The PDK used here is ASAP7 with modified .lib files: the timing, capacitance and power values were changed, while the .lef, .gds and wire RC files are unchanged. All results below are for the modified .lib, and differ from what the original PDK gives.

`src/rtl/skip_pkg.sv`:
```
// Shared defaults, FSM state type and index-width helper for the skip ring driver.
package skip_pkg;

    localparam int unsigned DEF_LEN   = 16;
    localparam int unsigned DEF_DEPTH = 4;
    localparam int unsigned DEF_DIV_W = 32;
    localparam logic [DEF_LEN-1:0] DEF_INIT_MASK = 16'b0011010001000101;

    localparam int unsigned SEL_W   = 5;
    localparam int unsigned DWELL_W = 8;

    typedef enum logic {
        RESYNC = 1'b0,
        RUN    = 1'b1
    } state_t;

    // Ceiling log2, never less than 1 so a one-entry table still gets an index bit.
    function automatic int unsigned clog2(input int unsigned value);
        int unsigned w;
        w = 1;
        while ((32'd1 << w) < value) begin
            w = w + 1;
        end
        return w;
    endfunction

endpackage

```
`src/rtl/skip_seq_if.sv`:
```
// Control/status bundle between the sequencer and its host, plus the ring-facing outputs.
interface skip_seq_if
    import skip_pkg::*;
#(
    parameter int unsigned LEN   = DEF_LEN,
    parameter int unsigned DEPTH = DEF_DEPTH
);
    localparam int unsigned IDX_W = clog2(DEPTH);

    logic [SEL_W-1:0]   DIV_SEL;
    logic [DWELL_W-1:0] DWELL;
    logic               WR_EN;
    logic [IDX_W-1:0]   WR_ADDR;
    logic [LEN-1:0]     WR_DATA;
    logic               WR_ACK;
    logic               SLOW_CLK;
    logic               TICK;
    logic [LEN-1:0]     MASK;
    logic               RING_RST;
    logic [IDX_W-1:0]   IDX;

    modport master (
        output DIV_SEL, DWELL, WR_EN, WR_ADDR, WR_DATA,
        input  WR_ACK, SLOW_CLK, TICK, MASK, RING_RST, IDX
    );

    modport slave (
        input  DIV_SEL, DWELL, WR_EN, WR_ADDR, WR_DATA,
        output WR_ACK, SLOW_CLK, TICK, MASK, RING_RST, IDX
    );

endinterface

```
`src/rtl/skip_prescale.sv`:
```
// Free-running prescaler: selects one counter bit as the slow clock and flags its rising edge.
module skip_prescale
    import skip_pkg::*;
#(
    parameter int unsigned DIV_W = DEF_DIV_W
) (
    input  logic             CLK,
    input  logic             RST,
    input  logic [SEL_W-1:0] DIV_SEL,
    output logic             SLOW_CLK,
    output logic             TICK
);

    localparam int unsigned K_W = clog2(DIV_W);

    logic [DIV_W-1:0] count_q;
    logic [K_W-1:0]   sel_c;
    logic             slow_bit_c;

    // Clamp the bit select to the counter width and pick the slow-clock bit.
    always_comb begin
        sel_c = K_W'(DIV_W - 1);
        if (32'(DIV_SEL) < DIV_W) begin
            sel_c = K_W'(DIV_SEL);
        end
        slow_bit_c = count_q[sel_c];
    end

    // Counter plus registered slow clock; TICK needs SLOW_CLK low first, so ticks are >=2 cycles apart.
    always_ff @(posedge CLK) begin
        if (RST) begin
            count_q  <= '0;
            SLOW_CLK <= 1'b0;
            TICK     <= 1'b0;
        end else begin
            count_q  <= count_q + DIV_W'(1);
            SLOW_CLK <= slow_bit_c;
            TICK     <= slow_bit_c & ~SLOW_CLK;
        end
    end

endmodule

```
`src/rtl/skip_seq.sv`:
```
// Skip ring driver: slow clock generation, mask table, dwell sequencing and ring reset.
module skip_seq
    import skip_pkg::*;
#(
    parameter int unsigned   LEN       = DEF_LEN,
    parameter int unsigned   DIV_W     = DEF_DIV_W,
    parameter int unsigned   DEPTH     = DEF_DEPTH,
    parameter logic [LEN-1:0] INIT_MASK = LEN'(DEF_INIT_MASK)
) (
    input  logic     CLK,
    input  logic     RST,
    skip_seq_if.slave bus
);

    localparam int unsigned IDX_W = clog2(DEPTH);

    logic                 tick;
    logic                 slow_clk;

    logic [LEN-1:0]       mask_tbl_q [DEPTH];
    logic                 wr_ack_q;

    state_t               state_q, state_d;
    logic [IDX_W-1:0]     idx_q, idx_d, idx_nxt_c;
    logic [LEN-1:0]       mask_q, mask_d;
    logic [DWELL_W-1:0]   dwell_q, dwell_d;
    logic                 ring_rst_q, ring_rst_d;

    skip_prescale #(
        .DIV_W (DIV_W)
    ) u_prescale (
        .CLK      (CLK),
        .RST      (RST),
        .DIV_SEL  (bus.DIV_SEL),
        .SLOW_CLK (slow_clk),
        .TICK     (tick)
    );

    // Mask table: entry 0 resets to INIT_MASK, the rest to zero; writes acknowledged next cycle.
    always_ff @(posedge CLK) begin
        if (RST) begin
            for (int unsigned i = 0; i < DEPTH; i++) begin
                mask_tbl_q[i] <= (i == 0) ? INIT_MASK : '0;
            end
            wr_ack_q <= 1'b0;
        end else begin
            if (bus.WR_EN) begin
                mask_tbl_q[bus.WR_ADDR] <= bus.WR_DATA;
            end
            wr_ack_q <= bus.WR_EN;
        end
    end

    // Sequencer state register.
    always_ff @(posedge CLK) begin
        if (RST) begin
            state_q    <= RESYNC;
            idx_q      <= '0;
            mask_q     <= INIT_MASK;
            dwell_q    <= '0;
            ring_rst_q <= 1'b1;
        end else begin
            state_q    <= state_d;
            idx_q      <= idx_d;
            mask_q     <= mask_d;
            dwell_q    <= dwell_d;
            ring_rst_q <= ring_rst_d;
        end
    end

    // Next-state logic; only tick edges move the sequencer. Advance reads write-first.
    always_comb begin
        state_d    = state_q;
        idx_d      = idx_q;
        mask_d     = mask_q;
        dwell_d    = dwell_q;
        ring_rst_d = ring_rst_q;
        idx_nxt_c  = idx_q + IDX_W'(1);

        if (tick) begin
            case (state_q)
                RESYNC: begin
                    state_d    = RUN;
                    ring_rst_d = 1'b0;
                    dwell_d    = '0;
                end
                RUN: begin
                    if (bus.DWELL != '0) begin
                        if (dwell_q == bus.DWELL - DWELL_W'(1)) begin
                            idx_d      = idx_nxt_c;
                            mask_d     = (bus.WR_EN && (bus.WR_ADDR == idx_nxt_c)) ?
                                         bus.WR_DATA : mask_tbl_q[idx_nxt_c];
                            dwell_d    = '0;
                            state_d    = RESYNC;
                            ring_rst_d = 1'b1;
                        end else begin
                            dwell_d = dwell_q + DWELL_W'(1);
                        end
                    end
                end
                default: begin
                    state_d    = RESYNC;
                    ring_rst_d = 1'b1;
                end
            endcase
        end
    end

    // Drive the ring-facing and host-facing outputs from registers.
    assign bus.SLOW_CLK = slow_clk;
    assign bus.TICK     = tick;
    assign bus.MASK     = mask_q;
    assign bus.IDX      = idx_q;
    assign bus.RING_RST = ring_rst_q;
    assign bus.WR_ACK   = wr_ack_q;

endmodule

```
`src/flat_wrapper.sv`:
```
// flat-port wrapper written by rule: the top's interface ports become plain ports
module skip_seq_flat import skip_pkg::*;
#(
    parameter int unsigned   LEN       = DEF_LEN,
    parameter int unsigned   DIV_W     = DEF_DIV_W,
    parameter int unsigned   DEPTH     = DEF_DEPTH,
    parameter logic [LEN-1:0] INIT_MASK = LEN'(DEF_INIT_MASK)
)
  (CLK, RST, bus_DIV_SEL, bus_DWELL, bus_WR_EN, bus_WR_ADDR, bus_WR_DATA, bus_WR_ACK, bus_SLOW_CLK, bus_TICK, bus_MASK, bus_RING_RST, bus_IDX);
  skip_seq_if #(.LEN(LEN), .DEPTH(DEPTH)) bus_i ();
  input  logic CLK;
  input  logic RST;
  input wire logic [$bits(bus_i.DIV_SEL)-1:0] bus_DIV_SEL;
  input wire logic [$bits(bus_i.DWELL)-1:0] bus_DWELL;
  input wire logic [$bits(bus_i.WR_EN)-1:0] bus_WR_EN;
  input wire logic [$bits(bus_i.WR_ADDR)-1:0] bus_WR_ADDR;
  input wire logic [$bits(bus_i.WR_DATA)-1:0] bus_WR_DATA;
  output wire logic [$bits(bus_i.WR_ACK)-1:0] bus_WR_ACK;
  output wire logic [$bits(bus_i.SLOW_CLK)-1:0] bus_SLOW_CLK;
  output wire logic [$bits(bus_i.TICK)-1:0] bus_TICK;
  output wire logic [$bits(bus_i.MASK)-1:0] bus_MASK;
  output wire logic [$bits(bus_i.RING_RST)-1:0] bus_RING_RST;
  output wire logic [$bits(bus_i.IDX)-1:0] bus_IDX;
  assign bus_i.DIV_SEL = bus_DIV_SEL;
  assign bus_i.DWELL = bus_DWELL;
  assign bus_i.WR_EN = bus_WR_EN;
  assign bus_i.WR_ADDR = bus_WR_ADDR;
  assign bus_i.WR_DATA = bus_WR_DATA;
  assign bus_WR_ACK = bus_i.WR_ACK;
  assign bus_SLOW_CLK = bus_i.SLOW_CLK;
  assign bus_TICK = bus_i.TICK;
  assign bus_MASK = bus_i.MASK;
  assign bus_RING_RST = bus_i.RING_RST;
  assign bus_IDX = bus_i.IDX;
  skip_seq #(.LEN(LEN), .DIV_W(DIV_W), .DEPTH(DEPTH), .INIT_MASK(INIT_MASK)) u_core (.CLK(CLK), .RST(RST), .bus(bus_i));
endmodule
```
`config.mk`:
```
export PLATFORM = asap7
export DESIGN_NAME = skip_seq_flat
export DESIGN_NICKNAME = d
export VERILOG_FILES = /design/src/rtl/skip_pkg.sv /design/src/rtl/skip_seq_if.sv /design/src/rtl/skip_prescale.sv /design/src/rtl/skip_seq.sv /design/src/flat_wrapper.sv
export SDC_FILE = /design/constraint.sdc
export NUM_CORES = 1
export LEC_CHECK = 0
export ABC_CLOCK_PERIOD_IN_PS = 347
export BC_NLDM_LIB_FILES = /design/modified/asap7sc7p5t_AO_RVT_FF_nldm_211120.lib /design/modified/asap7sc7p5t_INVBUF_RVT_FF_nldm_220122.lib /design/modified/asap7sc7p5t_OA_RVT_FF_nldm_211120.lib /design/modified/asap7sc7p5t_SIMPLE_RVT_FF_nldm_211120.lib /design/modified/asap7sc7p5t_SEQ_RVT_FF_nldm_220123.lib
export BUFFER_PORTS_ARGS = -buffer_cell BUFx2_ASAP7_75t_R
export CELL_PAD_IN_SITES_DETAIL_PLACEMENT = 0
export CELL_PAD_IN_SITES_GLOBAL_PLACEMENT = 2
export CORE_AREA = 0.8 0.8 18.1 20
export CORNER = BC
export CTS_CLUSTER_SIZE = 20
export DETAILED_ROUTE_END_ITERATION = 8
export DIE_AREA = 0 0 18.9 20.8
export GPL_TIMING_DRIVEN = 0
export HOLD_SLACK_MARGIN = 3.0
export PLACE_DENSITY_LB_ADDON = 0.25
export SLEW_MARGIN = 30
export SYNTH_ARGS = -nofsm -noshare
export SYNTH_HDL_FRONTEND = slang
export SYNTH_SLANG_ARGS = --single-unit
```
`constraint.sdc`:
```
# times in ps, capacitances in fF
create_clock -name CLK -period 347 [get_ports CLK]
set_input_delay 0 -clock CLK [delete_from_list [all_inputs] [get_ports CLK]]
set_output_delay 0 -clock CLK [all_outputs]
set_load 5 [all_outputs]
```
`asap7_excerpts/config.mk`:
```
# Excerpt of asap7/config.mk
# A value set with ?= is a default, which the design's own settings replace.
export DONT_USE_CELLS          = *x1p*_ASAP7* *xp*_ASAP7*
export DONT_USE_CELLS          += SDF* ICG*
export IO_PLACER_H             ?= M4
export IO_PLACER_V             ?= M5
export PLACE_DENSITY ?= 0.60
export MIN_ROUTING_LAYER       ?= M2
export MIN_CLK_ROUTING_LAYER   ?= M4
export MAX_ROUTING_LAYER       ?= M7
```
`asap7_excerpts/tech.lef`:
```
# Excerpt of asap7/lef/asap7_tech_1x_201209.lef
LAYER M1
  TYPE ROUTING ;
  DIRECTION VERTICAL ;
  PITCH 0.036 ;
  WIDTH 0.018 ;
END M1
LAYER M2
  TYPE ROUTING ;
  DIRECTION HORIZONTAL ;
  WIDTH 0.018 ;
  PITCH 0.045 0.036 ;
END M2
LAYER M3
  TYPE ROUTING ;
  DIRECTION VERTICAL ;
  PITCH 0.036 ;
  WIDTH 0.018 ;
END M3
LAYER M4
  TYPE ROUTING ;
  DIRECTION HORIZONTAL ;
  PITCH 0.048 ;
  WIDTH 0.024 ;
END M4
LAYER M5
  TYPE ROUTING ;
  DIRECTION VERTICAL ;
  PITCH 0.048 ;
  WIDTH 0.024 ;
END M5
LAYER M6
  TYPE ROUTING ;
  DIRECTION HORIZONTAL ;
  PITCH 0.064 ;
  WIDTH 0.032 ;
END M6
LAYER M7
  TYPE ROUTING ;
  DIRECTION VERTICAL ;
  PITCH 0.064 ;
  WIDTH 0.032 ;
  TYPE ROUTING ;
  DIRECTION VERTICAL ;
END M7
# Excerpt of asap7/lef/asap7sc7p5t_28_R_1x_220121a.lef
SITE asap7sc7p5t
  CLASS CORE ;
  SIZE 0.054 BY 0.270 ;
END asap7sc7p5t
```
`asap7_excerpts/setRC.tcl`:
```
# Excerpt of asap7/setRC.tcl
# Resistance in kohm and capacitance in fF, per um of wire. Final timing uses extracted values instead.
set_layer_rc -layer M2 -resistance 4.62311E-02 -capacitance 1.84542E-01
set_layer_rc -layer M3 -resistance 3.63251E-02 -capacitance 1.53955E-01
set_layer_rc -layer M4 -resistance 2.03083E-02 -capacitance 1.89434E-01
set_layer_rc -layer M5 -resistance 1.93005E-02 -capacitance 1.71593E-01
set_layer_rc -layer M6 -resistance 1.18619E-02 -capacitance 1.76146E-01
set_layer_rc -layer M7 -resistance 1.25311E-02 -capacitance 1.47030E-01
set_wire_rc -signal -resistance 3.23151E-02 -capacitance 1.73323E-01
set_wire_rc -clock -resistance 5.13971E-02 -capacitance 1.44549E-01
```
`asap7_excerpts/modified/cells.lib`:
```
/* Modified .lib (not the original ASAP7 values) */
/* Excerpt of the modified library that the flow read. Cells: for some kinds of gate, the type with
   the most instances after synthesis of the first run. It also covers part of the worst setup path
   after synthesis of the first run. Delay tables are given for some arcs of that path, cut to the
   rows and columns near its slews and loads. Further tables are examples, with their first few
   index points only. Units and nominal conditions, the same in each file, are given once.
   Everything else is left out. */
/* /design/modified/asap7sc7p5t_AO_RVT_FF_nldm_211120.lib (modified) */
library (asap7sc7p5t_AO_RVT_FF_nldm_211120) {
  delay_model : table_lookup;
  capacitive_load_unit (1,ff);
  leakage_power_unit : "1pW";
  time_unit : "1ps";
  voltage_unit : "1V";
  input_threshold_pct_fall : 50;
  input_threshold_pct_rise : 50;
  nom_voltage : 0.77;
  output_threshold_pct_fall : 50;
  output_threshold_pct_rise : 50;
  slew_lower_threshold_pct_fall : 10;
  slew_lower_threshold_pct_rise : 10;
  slew_upper_threshold_pct_fall : 90;
  slew_upper_threshold_pct_rise : 90;
  lu_table_template (delay_template_7x7_x1) {
    variable_1 : input_net_transition;
    variable_2 : total_output_net_capacitance;
  }
  cell (AO21x1_ASAP7_75t_R) {
    area : 0.08748;
    leakage_power () {
      value : 60.6912;
    }
    pin (Y) {
      direction : output;
      function : "(A1 * A2) + (B)";
      timing () {
        related_pin : "A1";
        timing_sense : positive_unate;
        timing_type : combinational;
        cell_rise (delay_template_7x7_x1) {
          index_1 ("5, 10");
          index_2 ("0.72, 1.44, 2.88");
          values ( \
            "15.9972, 18.9483, 24.2342", \
            "17.1362, 20.0922, 25.3711" \
          );
        }
      }
    }
    pin (A1) {
      direction : input;
      capacitance : 0.843211;
      rise_capacitance : 0.843211;
      fall_capacitance : 0.831772;
    }
    pin (A2) {
      direction : input;
      capacitance : 0.862475;
      rise_capacitance : 0.862475;
      fall_capacitance : 0.862241;
    }
    pin (B) {
      direction : input;
      capacitance : 0.86287;
      rise_capacitance : 0.852472;
      fall_capacitance : 0.86287;
    }
  }
}
/* /design/modified/asap7sc7p5t_INVBUF_RVT_FF_nldm_220122.lib (modified) */
library (asap7sc7p5t_INVBUF_RVT_FF_nldm_211120) {
  lu_table_template (delay_template_7x7_x1) {
    variable_1 : input_net_transition;
    variable_2 : total_output_net_capacitance;
  }
  cell (BUFx2_ASAP7_75t_R) {
    area : 0.0729;
    leakage_power () {
      value : 85.239;
    }
    pin (Y) {
      direction : output;
      function : "A";
    }
    pin (A) {
      direction : input;
      capacitance : 0.55396;
      rise_capacitance : 0.55396;
      fall_capacitance : 0.553638;
    }
  }
  cell (BUFx3_ASAP7_75t_R) {
    area : 0.08748;
    pin (Y) {
      direction : output;
      function : "A";
      timing () {
        related_pin : "A";
        timing_sense : positive_unate;
        timing_type : combinational;
        cell_fall (delay_template_7x7_x1) {
          index_1 ("5, 10");
          index_2 ("5.76, 11.52");
          values ( \
            "15.677, 20.2348", \
            "17.2049, 21.7645" \
          );
        }
      }
    }
    pin (A) {
      direction : input;
      capacitance : 0.665772;
      rise_capacitance : 0.665631;
      fall_capacitance : 0.665772;
    }
  }
  cell (INVx1_ASAP7_75t_R) {
    area : 0.04374;
    leakage_power () {
      value : 28.3761;
    }
    pin (Y) {
      direction : output;
      function : "!A";
      timing () {
        related_pin : "A";
        timing_sense : negative_unate;
        timing_type : combinational;
        cell_rise (delay_template_7x7_x1) {
          index_1 ("5, 10, 20");
          index_2 ("0.72, 1.44");
          values ( \
            "3.96401, 5.47127", \
            "5.09206, 6.75476", \
            "6.68848, 8.89704" \
          );
        }
      }
    }
    pin (A) {
      direction : input;
      capacitance : 0.96404;
      rise_capacitance : 0.963986;
      fall_capacitance : 0.96404;
    }
  }
}
/* /design/modified/asap7sc7p5t_OA_RVT_FF_nldm_211120.lib (modified) */
library (asap7sc7p5t_OA_RVT_FF_nldm_211120) {
  lu_table_template (delay_template_7x7_x1) {
    variable_1 : input_net_transition;
    variable_2 : total_output_net_capacitance;
  }
  power_lut_template (power_template_7x7_x1) {
    variable_1 : input_transition_time;
    variable_2 : total_output_net_capacitance;
  }
  cell (OAI21x1_ASAP7_75t_R) {
    area : 0.11664;
    leakage_power () {
      value : 90.6589;
    }
    pin (Y) {
      direction : output;
      function : "(!A1 * !A2) + (!B)";
      timing () {
        related_pin : "A1";
        timing_sense : negative_unate;
        timing_type : combinational;
        cell_rise (delay_template_7x7_x1) {
          index_1 ("5, 10, 20");
          index_2 ("0.72, 1.44, 2.88");
          values ( \
            "5.9468, 7.44123, 10.3327", \
            "7.12103, 8.59201, 11.4923", \
            "9.08068, 10.9001, 14.0069" \
          );
        }
      }
      internal_power () {
        related_pin : "B";
        when : "(!A1 * A2)";
        rise_power (power_template_7x7_x1) {
          index_1 ("5, 10, 20");
          index_2 ("0.72, 1.44, 2.88");
          values ( \
            "0.390048, 0.39759, 0.40808", \
            "0.381012, 0.385563, 0.395179", \
            "0.38112, 0.384574, 0.388172" \
          );
        }
      }
    }
    pin (A1) {
      direction : input;
      capacitance : 1.43748;
      rise_capacitance : 1.43748;
      fall_capacitance : 1.42091;
    }
    pin (A2) {
      direction : input;
      capacitance : 1.25155;
      rise_capacitance : 1.25003;
      fall_capacitance : 1.25155;
    }
    pin (B) {
      direction : input;
      capacitance : 1.59951;
      rise_capacitance : 1.59879;
      fall_capacitance : 1.59951;
    }
  }
}
/* /design/modified/asap7sc7p5t_SIMPLE_RVT_FF_nldm_211120.lib (modified) */
library (asap7sc7p5t_SIMPLE_RVT_FF_nldm_250407) {
  lu_table_template (delay_template_7x7) {
    variable_1 : input_net_transition;
    variable_2 : total_output_net_capacitance;
  }
  power_lut_template (power_template_7x7) {
    variable_1 : input_transition_time;
    variable_2 : total_output_net_capacitance;
  }
  cell (AND3x1_ASAP7_75t_R) {
    area : 0.08748;
    cell_leakage_power : 40.6238;
    leakage_power () {
      value : 40.6238;
    }
    pin (Y) {
      direction : output;
      function : "(A * B * C)";
      timing () {
        related_pin : "C";
        timing_sense : positive_unate;
        timing_type : combinational;
        cell_rise (delay_template_7x7) {
          index_1 ("10, 20, 40");
          index_2 ("0.72, 1.44");
          values ( \
            "13.353, 15.3032", \
            "14.252, 16.2087", \
            "15.5473, 17.5587" \
          );
        }
      }
    }
    pin (A) {
      direction : input;
      capacitance : 0.940784;
      rise_capacitance : 0.939488;
      fall_capacitance : 0.940784;
    }
    pin (B) {
      direction : input;
      capacitance : 0.881924;
      rise_capacitance : 0.881924;
      fall_capacitance : 0.865837;
    }
    pin (C) {
      direction : input;
      capacitance : 0.9294;
      rise_capacitance : 0.9294;
      fall_capacitance : 0.912208;
    }
  }
  cell (NAND2x1_ASAP7_75t_R) {
    area : 0.08748;
    cell_leakage_power : 35.0509;
    leakage_power () {
      value : 35.0509;
    }
    pin (Y) {
      direction : output;
      function : "(!A) + (!B)";
      timing () {
        related_pin : "B";
        timing_sense : negative_unate;
        timing_type : combinational;
        cell_rise (delay_template_7x7) {
          index_1 ("10, 20, 40");
          index_2 ("0.72, 1.44, 2.88");
          values ( \
            "9.44268, 11.9988, 16.8071", \
            "12.1559, 15.5364, 20.8904", \
            "16.1289, 20.5579, 27.5867" \
          );
        }
      }
      internal_power () {
        related_pin : "B";
        rise_power (power_template_7x7) {
          index_1 ("5, 10");
          index_2 ("0.72, 1.44, 2.88");
          values ( \
            "0.220143, 0.240688, 0.259485", \
            "0.200784, 0.218608, 0.23934" \
          );
        }
      }
    }
    pin (A) {
      direction : input;
      capacitance : 1.52136;
      rise_capacitance : 1.52136;
      fall_capacitance : 1.47389;
    }
    pin (B) {
      direction : input;
      capacitance : 1.52358;
      rise_capacitance : 1.52131;
      fall_capacitance : 1.52358;
    }
  }
  cell (NOR2x1_ASAP7_75t_R) {
    area : 0.08748;
    cell_leakage_power : 27.065;
    leakage_power () {
      value : 27.065;
    }
    pin (Y) {
      direction : output;
      function : "(!A * !B)";
      timing () {
        related_pin : "A";
        timing_sense : negative_unate;
        timing_type : combinational;
        cell_rise (delay_template_7x7) {
          index_1 ("5, 10");
          index_2 ("0.72, 1.44, 2.88");
          values ( \
            "6.45256, 8.24906, 11.7628", \
            "7.61158, 9.46542, 12.9967" \
          );
        }
      }
    }
    pin (A) {
      direction : input;
      capacitance : 1.11123;
      rise_capacitance : 1.07381;
      fall_capacitance : 1.11123;
    }
    pin (B) {
      direction : input;
      capacitance : 1.12627;
      rise_capacitance : 1.12627;
      fall_capacitance : 1.12427;
    }
  }
  cell (OR3x1_ASAP7_75t_R) {
    area : 0.08748;
    cell_leakage_power : 40.0437;
    leakage_power () {
      value : 40.0437;
    }
    pin (Y) {
      direction : output;
      function : "(A) + (B) + (C)";
    }
    pin (A) {
      direction : input;
      capacitance : 0.725601;
      rise_capacitance : 0.725601;
      fall_capacitance : 0.724238;
    }
    pin (B) {
      direction : input;
      capacitance : 0.680638;
      rise_capacitance : 0.667621;
      fall_capacitance : 0.680638;
    }
    pin (C) {
      direction : input;
      capacitance : 0.717357;
      rise_capacitance : 0.702811;
      fall_capacitance : 0.717357;
    }
  }
  cell (OR4x1_ASAP7_75t_R) {
    area : 0.10206;
    pin (Y) {
      direction : output;
      function : "(A) + (B) + (C) + (D)";
      timing () {
        related_pin : "A";
        timing_sense : positive_unate;
        timing_type : combinational;
        cell_fall (delay_template_7x7) {
          index_1 ("10, 20, 40");
          index_2 ("0.72, 1.44");
          values ( \
            "20.0192, 22.5526", \
            "22.3993, 24.9204", \
            "26.6915, 29.3014" \
          );
        }
      }
      timing () {
        related_pin : "C";
        timing_sense : positive_unate;
        timing_type : combinational;
        cell_fall (delay_template_7x7) {
          index_1 ("10, 20");
          index_2 ("0.72, 1.44");
          values ( \
            "22.7959, 25.3207", \
            "24.3508, 26.8725" \
          );
        }
      }
    }
    pin (A) {
      direction : input;
      capacitance : 0.729192;
      rise_capacitance : 0.729192;
      fall_capacitance : 0.727472;
    }
    pin (B) {
      direction : input;
      capacitance : 0.681146;
      rise_capacitance : 0.66838;
      fall_capacitance : 0.681146;
    }
    pin (C) {
      direction : input;
      capacitance : 0.679691;
      rise_capacitance : 0.665629;
      fall_capacitance : 0.679691;
    }
    pin (D) {
      direction : input;
      capacitance : 0.699792;
      rise_capacitance : 0.684504;
      fall_capacitance : 0.699792;
    }
  }
  cell (OR5x1_ASAP7_75t_R) {
    area : 0.11664;
    pin (Y) {
      direction : output;
      function : "(A) + (B) + (C) + (D) + (E)";
      timing () {
        related_pin : "D";
        timing_sense : positive_unate;
        timing_type : combinational;
        cell_fall (delay_template_7x7) {
          index_1 ("10, 20, 40");
          index_2 ("0.72, 1.44");
          values ( \
            "28.1149, 30.9104", \
            "29.5698, 32.3652", \
            "32.025, 34.8458" \
          );
        }
      }
    }
    pin (A) {
      direction : input;
      capacitance : 0.629747;
      rise_capacitance : 0.629747;
      fall_capacitance : 0.627634;
    }
    pin (B) {
      direction : input;
      capacitance : 0.579951;
      rise_capacitance : 0.567303;
      fall_capacitance : 0.579951;
    }
    pin (C) {
      direction : input;
      capacitance : 0.577726;
      rise_capacitance : 0.564465;
      fall_capacitance : 0.577726;
    }
    pin (D) {
      direction : input;
      capacitance : 0.578177;
      rise_capacitance : 0.563886;
      fall_capacitance : 0.578177;
    }
    pin (E) {
      direction : input;
      capacitance : 0.62343;
      rise_capacitance : 0.608229;
      fall_capacitance : 0.62343;
    }
  }
  cell (XNOR2x2_ASAP7_75t_R) {
    area : 0.16038;
    cell_leakage_power : 111.143;
    leakage_power () {
      value : 111.143;
    }
    pin (Y) {
      direction : output;
      function : "(A * B) + (!A * !B)";
      timing () {
        related_pin : "A";
        timing_sense : non_unate;
        timing_type : combinational;
        cell_rise (delay_template_7x7) {
          index_1 ("5, 10, 20");
          index_2 ("1.44, 2.88");
          values ( \
            "15.5515, 17.252", \
            "16.418, 18.1226", \
            "17.9347, 19.6371" \
          );
        }
      }
    }
    pin (A) {
      direction : input;
      capacitance : 1.24458;
      rise_capacitance : 1.2372;
      fall_capacitance : 1.24458;
    }
    pin (B) {
      direction : input;
      capacitance : 1.16649;
      rise_capacitance : 1.16649;
      fall_capacitance : 1.05595;
    }
  }
}
/* /design/modified/asap7sc7p5t_SEQ_RVT_FF_nldm_220123.lib (modified) */
library (asap7sc7p5t_SEQ_RVT_FF_nldm_220123) {
  lu_table_template (delay_template_7x7) {
    variable_1 : input_net_transition;
    variable_2 : total_output_net_capacitance;
  }
  power_lut_template (passive_power_template_7x1) {
    variable_1 : input_transition_time;
  }
  cell (DFFHQNx1_ASAP7_75t_R) {
    area : 0.2916;
    leakage_power () {
      value : 96.4467;
    }
    pin (QN) {
      direction : output;
      function : "IQN";
      timing () {
        related_pin : "CLK";
        timing_sense : non_unate;
        timing_type : rising_edge;
        cell_fall (delay_template_7x7) {
          index_1 ("5, 10");
          index_2 ("2.88, 5.76");
          values ( \
            "33.2524, 40.3404", \
            "34.476, 41.5632" \
          );
        }
      }
    }
    pin (CLK) {
      direction : input;
      capacitance : 0.662953;
      rise_capacitance : 0.65716;
      fall_capacitance : 0.662953;
      internal_power () {
        when : "(!D * !QN)";
        fall_power (passive_power_template_7x1) {
          index_1 ("5, 10, 20");
          values ( \
            "0.737237, 0.731286, 0.72599" \
          );
        }
      }
    }
    pin (D) {
      direction : input;
      capacitance : 0.789114;
      rise_capacitance : 0.789114;
      fall_capacitance : 0.786455;
    }
    ff (IQN,IQNN) {
      clocked_on : "CLK";
      next_state : "!D";
    }
  }
}
```
# results with the modified .lib
Cells and area after synthesis of the first run, for the excerpt's cell types
instances and area
  cell type         count  area of all instances (um2)
  DFFHQNx1          127    37.033
  INVx1             81     3.543
  OAI21x1           63     7.348
  NAND2x1           61     5.336
  AO21x1            59     5.161
  BUFx2             56     4.082
  AND3x1            51     4.461
  OR3x1             34     2.974
  OR4x1             17     1.735
  BUFx3             12     1.050
  XNOR2x2           10     1.604
  NOR2x1            7      0.612
  OR5x1             6      0.700
  other types (16)  192    21.418
  total             776    97.059

Cell delays on the worst setup path before layout of the first run
Ideal clock, no wire load.

launch
  path type = reg2reg
  clock arrival at the launching flip-flop = 0.0 ps

arc by arc
  cell type  arc        transitions   input transition (ps)  fanout  load (fF)  arc delay (ps)
  DFFHQNx1   CLK to QN  rise to fall  0.0                    4       4.62       36.3
  OR5x1      D to Y     fall to fall  26.3                   1       0.67       30.1
  BUFx3      A to Y     fall to fall  9.9                    7       5.89       17.3
  OR4x1      C to Y     fall to fall  12.3                   1       0.67       23.0
  BUFx3      A to Y     fall to fall  8.6                    9       7.48       18.1
  OR4x1      A to Y     fall to fall  14.7                   1       0.67       21.0
  BUFx3      A to Y     fall to fall  8.5                    9       7.20       17.9
  OR5x1      E to Y     fall to fall  14.3                   2       2.39       34.8
  NAND2x1    B to Y     fall to rise  17.8                   1       0.93       12.5
  AND3x1     C to Y     rise to rise  17.5                   1       0.79       14.2

at the end point
  arrival = 225.1 ps
  required time = 334.9 ps
  path slack = 109.8 ps

# results with the modified .lib
==> summary.md, run 1 <==
| Metric | Value |
|---|---|
| Max cap viols | `0` |
| Fmax | `~3.9 GHz` |
| Core ar. | `about 330 sq um` |
| Leak | `between 60 and 70 nW` |
| Syn Nets | `810` |
| DRT iter0 DRCs | `between 100 and 150` |
| Final #Nets | `990` |
| Cell Area, Synth | `97.1 sq um` |
| Fraction of registers with async set or reset after synthesis | `0%` |
| Die Span X | `~19 um` |
| Yosys cell types | `29` |
| Register Area | `~37 sq um` |
| Slew @ Worst Pin | `between 60 and 70 ps` |
| Worst VDD drop | `3140 uV` |
| Chip Height | `about 21 um` |
| Flop and latch count out of synthesis | `~130` |
| GR Util All Layers | `just under 8%` |
| Setup TNS | `0 ps` |
| Largest net degree at the start of global routing | `17` |
| Residual DRC | `0` |
| Setup WS post-layout | `89.6 ps` |
| Logic pwr share | `about 13%` |
| Setup crit end kind | `flip-flop` |
| Worst slew margin | `80.1%` |
| CTS sink count | `roughly 130` |
| # resized after CTS | `0` |
| Final setup fails | `0` |
| PortBufs | `47` |
| IO Pins | `56` |
| Predominant post-synthesis flop cell | `DFFHQNx1` |
| Cells after synthesis | `slightly below 800` |
| Pwr Density | `roughly 11000 nW/um^2` |
| Most common cell in the netlist | `DFFHQNx1` |
| Seq/Total Area, Yosys | `about two fifths` |
| Setup Skew | `between 4 and 5 ps` |
| Pint | `922 uW` |
| Clk root buf | `BUFx4` |
| Final Cycle Share | `74.2%` |
| Pre-CTS setup slack | `roughly 90 ps` |
| Critical path class | `flip-flop to flip-flop` |
| Wire length of the first global-routing pass | `around 3700 um` |
| Most instantiated cells after synthesis | `127 x DFFHQNx1, 81 x INVx1, 63 x OAI21x1, 62 x OA21x2, 61 x NAND2x1` |
| # fillers | `1707` |
| Cell taking the most area after synthesis | `DFFHQNx1` |
| WL M2 | `around 1100 um` |
| M3 routed WL | `1200 um` |
| Unrepaired setup endpoints after global routing | `no` |
| Minimum clock period after layout | `257 ps` |
| Hold crit path type | `input pin to flip-flop` |
| Yosys warnings | `1` |
| Sw Ratio | `between 20% and 30%` |
| Drt total wl | `2440 um` |
| Placer congestion estimate | `about 0.54` |
| Detailed Place HPWL | `1720 um` |
| Clock share of power | `between 40% and 50%` |
| Max Slew Vio Count | `0` |
| Initial DRT Pass Iterations | `4` |
| Share of layout cells above drive strength 1 | `around 44%` |
| Final Hold Viols | `0` |
| Die area | `between 300 and 400 sq um` |
| Routed Antenna Nets | `0` |
| P_sw | `between 300 and 400 uW` |
| Routed WL per cell | `~2.2 um` |
| DR vias | `between 7000 and 8000` |
| Arr. time, crit path | `313 ps` |
| Initial Util | `a little under 30%` |
| Status | `finished, final reports clean` |
| Pwr Total | `around 1.3 mW` |
| Clk pin slew, worst setup/hold paths | `11 ps` |
| Worst skew pair latency | `between 50 and 60 ps` |
| Routed wl M4 | `around 82 um` |
| TritonCTS clock tree | `done` |
| Reg power frac | `between 40 and 50%` |
| Synth area leaders | `DFFHQNx1 38%, OAI21x1 7.6%, OA21x2 6.5%` |
| Grt total ovfl | `0` |
| Multi-input gate area | `about 51 sq um` |
| CTS H-tree lvls | `4` |
| Syn_area_per_cell | `roughly 0.13 sq um` |
| CP required | `roughly 400 ps` |
| CTS Buf Count | `17` |
| Startpoint type of the worst setup path | `flip-flop` |
| Worst Path Max Fanout | `10` |
| Number of vias per cell | `6.69` |
| Diode count | `0` |
| Top cell type's share of synthesized area | `38.2%` |
| Layout area overhead | `21.8%` |
| Clock Path Buffers | `2` |
| Cell Rows | `71` |
| Vias in the first global route | `slightly above 7000` |
==> worst max-delay path: stages (launching register included) <==
cell,delay [ps]
DFFHQNx1,34
BUFx2,30
INVx1,29
BUFx2,34
BUFx2,37
OAI21x1,9
AO21x1,20
AO32x1,33
OA211x2,19
==> stage by stage <==
stage | instance area, sq um | utilization [%] | cells | hold slack, ps
3_5_place_dp | 105 | 31.6 | 965 | 21.6
4_1_cts | 118 | 35.6 | 1107 | 3.38
5_1_grt | 118 | 35.7 | 1109 | 3.92
2_1_floorplan | 97.1 | - | 776 | 4.32
6_report | 118 | 35.7 | 1109 | 6.51
3_3_place_gp | 105 | 31.6 | 965 | 21.7
==> state kept, by name (all words and copies together), names as in the netlist <==
signal,count
u_core.bus.RING_RST,1
u_core.bus.MASK,16
u_core.u_prescale.TICK,1
u_core.u_prescale.count_q,32
u_core.state_q,1
u_core.dwell_q,8
u_core.bus.WR_ACK,1
u_core.u_prescale.SLOW_CLK,1
u_core.bus.IDX,2
u_core.mask_tbl_q,64
==> logic make-up (layout without fill, tap and decap cells) <==
family,Yosys count,after routing,share of synthesized area (%)
simple gates,224,224,21.0
xor+xnor,20,20,3.30
flops,127,127,38.2
compound gates,256,256,28.6
buf+inv,149,340,8.94
==> repair_timing <==
| action | CTS | global route |
|---|---|---|
| setup buffers | 0 | 0 |
| endpoints found under the hold margin | 85 | 2 |
| hold buffers | 112 | 2 |
==> power groups by stage <==
stage                     clock (mW)  combinational, mW  sequential [mW]
after global routing           0.564              0.172            0.602
after CTS                      0.547              0.164            0.602
after floorplan                    0              0.112            0.617
final                          0.538              0.163            0.601
after detailed placement           0              0.143            0.618
after global placement             0              0.143            0.618
==> cell type report <==
class,count,share of cell area (%)
inverters,81,3.00
well taps,142,3.50
multi-input cells,500,43.4
clock inverters,5,0.296
plain buffers,68,4.34
clock buffers,25,4.18
repair buffers,161,9.93
flip-flops and latches,127,31.3
==> metal layers <==
metal	up-vias	GRT usage [%]	part of all wire [%]
M5	0	2.06	2.0
M3	217	15.8	49
M7	-	0	0
M2	4103	17.9	45
M6	0	0	0
M1	3042	-	-
M4	53	1.65	3.4
==> layout by cell type, fill, tap and decap left out <==
master      n
OR3x1      34
BUFx12      6
AO211x2     1
OR2x2      25
NAND2x1    61
INVx2       2
AND2x2     15
INVx4       1
AOI211x1    1
OR5x1       6
AO32x1     12
BUFx2     217
NOR3x1      2
AND5x1      1
OAI21x1    63
XOR2x2     10
BUFx4       1
NOR2x1      7
XNOR2x2    10
OA21x2     62
BUFx10     16
NAND3x1     2
AOI21x1     5
OR4x1      17
INVx3       2
AO33x2      1
AND3x1     51
AND4x1      3
BUFx3      14
AO221x1     7
AO31x2      1
DFFHQNx1  127
INVx1      81
AO21x1     59
OA211x2    44
==> path summary, 6_finish.rpt <==
path              cells past startpoint  slack, ps                     from                        to
setup / recovery                      8         90        u_core.bus.IDX[0]        u_core.bus.MASK[8]
hold / removal                        6          7          bus_WR_DATA[13]  u_core.mask_tbl_q[2][13]
setup reg to reg                      8         90        u_core.bus.IDX[0]        u_core.bus.MASK[8]
hold reg to reg                       2         36  u_core.mask_tbl_q[2][4]   u_core.mask_tbl_q[2][4]
(Power assumes the default switching activity.)
==> run 2, diff against run 1 <==
--- a/config.mk
+++ b/config.mk
@@ -5,16 +5,17 @@
 export SDC_FILE = /design/constraint.sdc
 export NUM_CORES = 1
 export LEC_CHECK = 0
-export ABC_CLOCK_PERIOD_IN_PS = 347
+export ABC_AREA = 1
+export ABC_CLOCK_PERIOD_IN_PS = 230
 export BC_NLDM_LIB_FILES = /design/modified/asap7sc7p5t_AO_RVT_FF_nldm_211120.lib /design/modified/asap7sc7p5t_INVBUF_RVT_FF_nldm_220122.lib /design/modified/asap7sc7p5t_OA_RVT_FF_nldm_211120.lib /design/modified/asap7sc7p5t_SIMPLE_RVT_FF_nldm_211120.lib /design/modified/asap7sc7p5t_SEQ_RVT_FF_nldm_220123.lib
 export BUFFER_PORTS_ARGS = -buffer_cell BUFx2_ASAP7_75t_R
 export CELL_PAD_IN_SITES_DETAIL_PLACEMENT = 0
 export CELL_PAD_IN_SITES_GLOBAL_PLACEMENT = 2
-export CORE_AREA = 0.8 0.8 18.1 20
+export CORE_AREA = 0.8 0.8 18.3 20.2
 export CORNER = BC
 export CTS_CLUSTER_SIZE = 20
 export DETAILED_ROUTE_END_ITERATION = 8
-export DIE_AREA = 0 0 18.9 20.8
+export DIE_AREA = 0 0 19.1 21
 export GPL_TIMING_DRIVEN = 0
 export HOLD_SLACK_MARGIN = 3.0
 export PLACE_DENSITY_LB_ADDON = 0.25
==> constraint.sdc (replaced) <==
# times in ps, capacitances in fF
create_clock -name CLK -period 230 [get_ports CLK]
set_input_delay 0 -clock CLK [delete_from_list [all_inputs] [get_ports CLK]]
set_output_delay 0 -clock CLK [all_outputs]
set_load 5 [all_outputs]
# results with the modified .lib
==> run 2 against run 1 <==
Critical path depth rose by 6. Synthesized cell count increased by 4.6%. Clock power grew 48%. Routed wire length is 4.4% lower. Maximum frequency grew 19%. Clock-buffer cell count fell by 5. Largest cell class unchanged. Flip-flop and latch count stayed put. Power rose by 47%. Non-clock buffer count fell by 31. First-iteration DRC count grew 22%. Sequential power rose by 48%. Critical path type unchanged. Critical endpoint is now u_core.bus.MASK[5]. Setup slack got worse by 76 ps.
==> summary.md, run 2 <==
| Metric | Value |
|---|---|
| Status | `finished, final reports clean` |
| Slew @ Worst Pin | `80.4 ps` |
| Diode count | `0` |
| Top reg by flops | `u_core.mask_tbl_q` |
| Largest register FFs | `64` |
| Worst R2R Setup Slack | `between 10 and 15 ps` |
| Cell Rows | `just over 70` |
| Cells after synthesis | `just over 800` |
| Critical path class | `flip-flop to flip-flop` |
| Leak | `approximately 62 nW` |
| Final Hold Viols | `0` |
| Layout Utilization | `~36%` |
| Pre-CTS setup slack | `4.50 ps` |
| Top cell type's share of synthesized area | `37.3%` |
| Drt total wl | `around 2300 um` |
| Residual DRC | `0` |
| Fmax | `about 4.6 GHz` |
| Wire length of the first global-routing pass | `around 3600 um` |
| Chip Height | `about 21 um` |
| Worst skew pair latency | `~61 ps` |
| Cell taking the most area after synthesis | `DFFHQNx1` |
| Worst slew margin | `roughly three quarters` |
| Hold Path Sink | `u_core.bus.MASK[6]` |
| Hold_sp | `RST` |
| Simple-gate share of the synthesized area | `roughly 22%` |
| Flop and latch count out of synthesis | `about 130` |
| Vias in the first global route | `roughly 6800` |
| Pwr Density | `approximately 16000 nW/um^2` |
| Layout area overhead | `20.8%` |
| # resized after CTS | `0` |
| WHS Path Cells | `8` |
| Largest family of logic cells by synthesized area | `compound AO/OA/AOI/OAI gates` |
| Most common cell in the netlist | `INVx1` |
| Setup Skew | `~4.7 ps` |
| Cell Area, Synth | `99.2 sq um` |
| Routed WL per cell | `between 2 and 2.5 um` |
| Dpl cells | `~1000` |
| Syn Nets | `about 850` |
| Placer congestion estimate | `0.550` |
| Synth area leaders | `DFFHQNx1 37%, INVx1 7.3%, AND3x1 7.1%` |
| Initial Util | `between 20 and 30%` |
| Share of layout cells above drive strength 1 | `between 30% and 40%` |
| Minimum clock period after layout | `about 220 ps` |
| PortBufs | `48` |
| Startpoint type of the worst setup path | `flip-flop` |
| GR Util All Layers | `7.33%` |
| Worst r2r path cells | `14` |
| Fraction of registers with async set or reset after synthesis | `0%` |
| Yosys cell types | `38` |
| Unrepaired setup endpoints after global routing | `no` |
| Hold crit path type | `input pin to flip-flop` |
| Largest net degree at the start of global routing | `17` |
| Compound-gate portion of the synthesized area | `25.7%` |
| Number of vias per cell | `about 6.3` |
| DRT iter0 DRCs | `around 130` |
| Adder-Cell Fraction of Synth Area | `0%` |
| Most instantiated cells after synthesis | `165 x INVx1, 127 x DFFHQNx1, 80 x AND3x1, 63 x NOR2x1, 50 x OAI21x1` |
| Clk root buf | `BUFx4` |
| Final setup fails | `0` |
| Grt total ovfl | `0` |
| Detailed Place HPWL | `roughly 1700 um` |
| Predominant post-synthesis flop cell | `DFFHQNx1` |
| Worst VDD drop | `~4700 uV` |
| Initial DRT Pass Iterations | `4` |
| Fin cells | `around 1100` |
| Setup TNS | `0 ps` |
| IO Pins | `between 50 and 60` |
| Most common cell after layout, fill and taps aside | `BUFx2` |
| Setup crit end kind | `flip-flop` |
| Max cap viols | `0` |
| Die Span X | `19.1 um` |
| DR vias | `7232` |
| CTS H-tree lvls | `4` |
| Arr. time, crit path | `around 270 ps` |
| Worst Path Max Fanout | `10` |
| Clock Path Buffers | `2` |
| Die area | `401 sq um` |
| Worst R2R End | `u_core.bus.MASK[5]` |
| Final Cycle Share | `approximately 94%` |
| Start point of the critical path | `u_core.bus.IDX[0]` |
| CTS Buf Count | `17` |
| Setup WS post-layout | `between 10 and 15 ps` |
| TritonCTS clock tree | `done` |
| Final #Nets | `roughly 1000` |
| Xor/xnor cell area share of the yosys netlist | `3.25%` |
| Most frequent cells in the layout | `176 x BUFx2, 165 x INVx1, 127 x DFFHQNx1` |
| CTS sink count | `127` |
| Max Slew Vio Count | `0` |
| Core ar. | `around 330 sq um` |
| FF-to-FF Start | `u_core.bus.IDX[0]` |
| Yosys warnings | `1` |
| Syn_area_per_cell | `about 0.12 sq um` |
| Seq/Total Area, Yosys | `a little under two fifths` |
| Clk pin slew, worst setup/hold paths | `15 ps` |
| Routed Antenna Nets | `0` |
| CP required | `282 ps` |
==> run 2: cell families (layout without fill, tap and decap cells) <==
| group | count (synthesis) | in the layout |
|---|---|---|
| buffers and inverters | 214 | 403 |
| xor gates and xnor gates | 20 | 20 |
| AOI/OAI and AO/OA | 224 | 224 |
| and+or+nand+nor | 227 | 227 |
| DFF | 127 | 127 |
==> run 2: per-layer routing <==
metal  GRT usage, %  vias to the layer above  wire length [um]
M7                0                        -                 0
M6                0                        0                 0
M5             1.52                        0                37
M4             1.99                       41               107
M3             15.3                      225              1180
M2             16.6                     3935              1010
M1                -                     3031                 -
==> run 2: power by group <==
group,internal (mW),switching [mW],total (mW)
clock network,0.336,0.459,0.795
logic,0.0884,0.145,0.233
registers,0.872,0.0176,0.890
total,1.30,0.621,1.92
==> run 2: worst max-delay path: stages, from the launching register on <==
cell      delay [ps]
DFFHQNx1          31
BUFx6f            15
INVx2              7
NOR2x2            13
NOR2x2            17
XNOR2x1           16
AND2x4            14
INVx3              5
NOR2x2            11
INVx5             13
BUFx12f           16
OAI21x1            9
OA21x2            11
AND2x4            10
NOR2x2             6
==> run 2: cell type report <==
type / instances / area, sq um
fill: 1717 / 215
multi-input combinational: 471 / 50.2
sequential: 127 / 37.0
timing repair buffer: 157 / 11.5
inverter: 173 / 7.80
buffer: 41 / 4.18
tap: 142 / 4.14
clock buffer: 20 / 3.92
clock inverter: 12 / 0.991
==> run 2: worst max-delay path by stage <==
stage                          end  slack, ps  depth (start not counted)
2_1_floorplan  u_core.bus.MASK[15]         29                         14
3_3_place_gp    u_core.bus.MASK[5]          4                         14
3_5_place_dp    u_core.bus.MASK[5]          4                         14
4_1_cts         u_core.bus.MASK[5]          6                         14
5_1_grt         u_core.bus.MASK[5]          5                         14
6_report        u_core.bus.MASK[5]         14                         14
==> run 2: what timing repair did <==
item                                    in CTS  in global routing
endpoints found under the setup margin       0                  6
hold buffers                               103                  0
setup buffers                                0                  6
endpoints found under the hold margin       90                  0
==> run 2: stage by stage <==
stage                     cell area (sq um)  hold WS [ps]  power (mW)
after floorplan                        99.2          4.29        1.08
after global placement                  107          22.2        1.12
after detailed placement                107          22.1        1.12
after CTS                               119          3.80        1.93
after global routing                    120          5.31        1.97
final                                   120          5.88        1.92
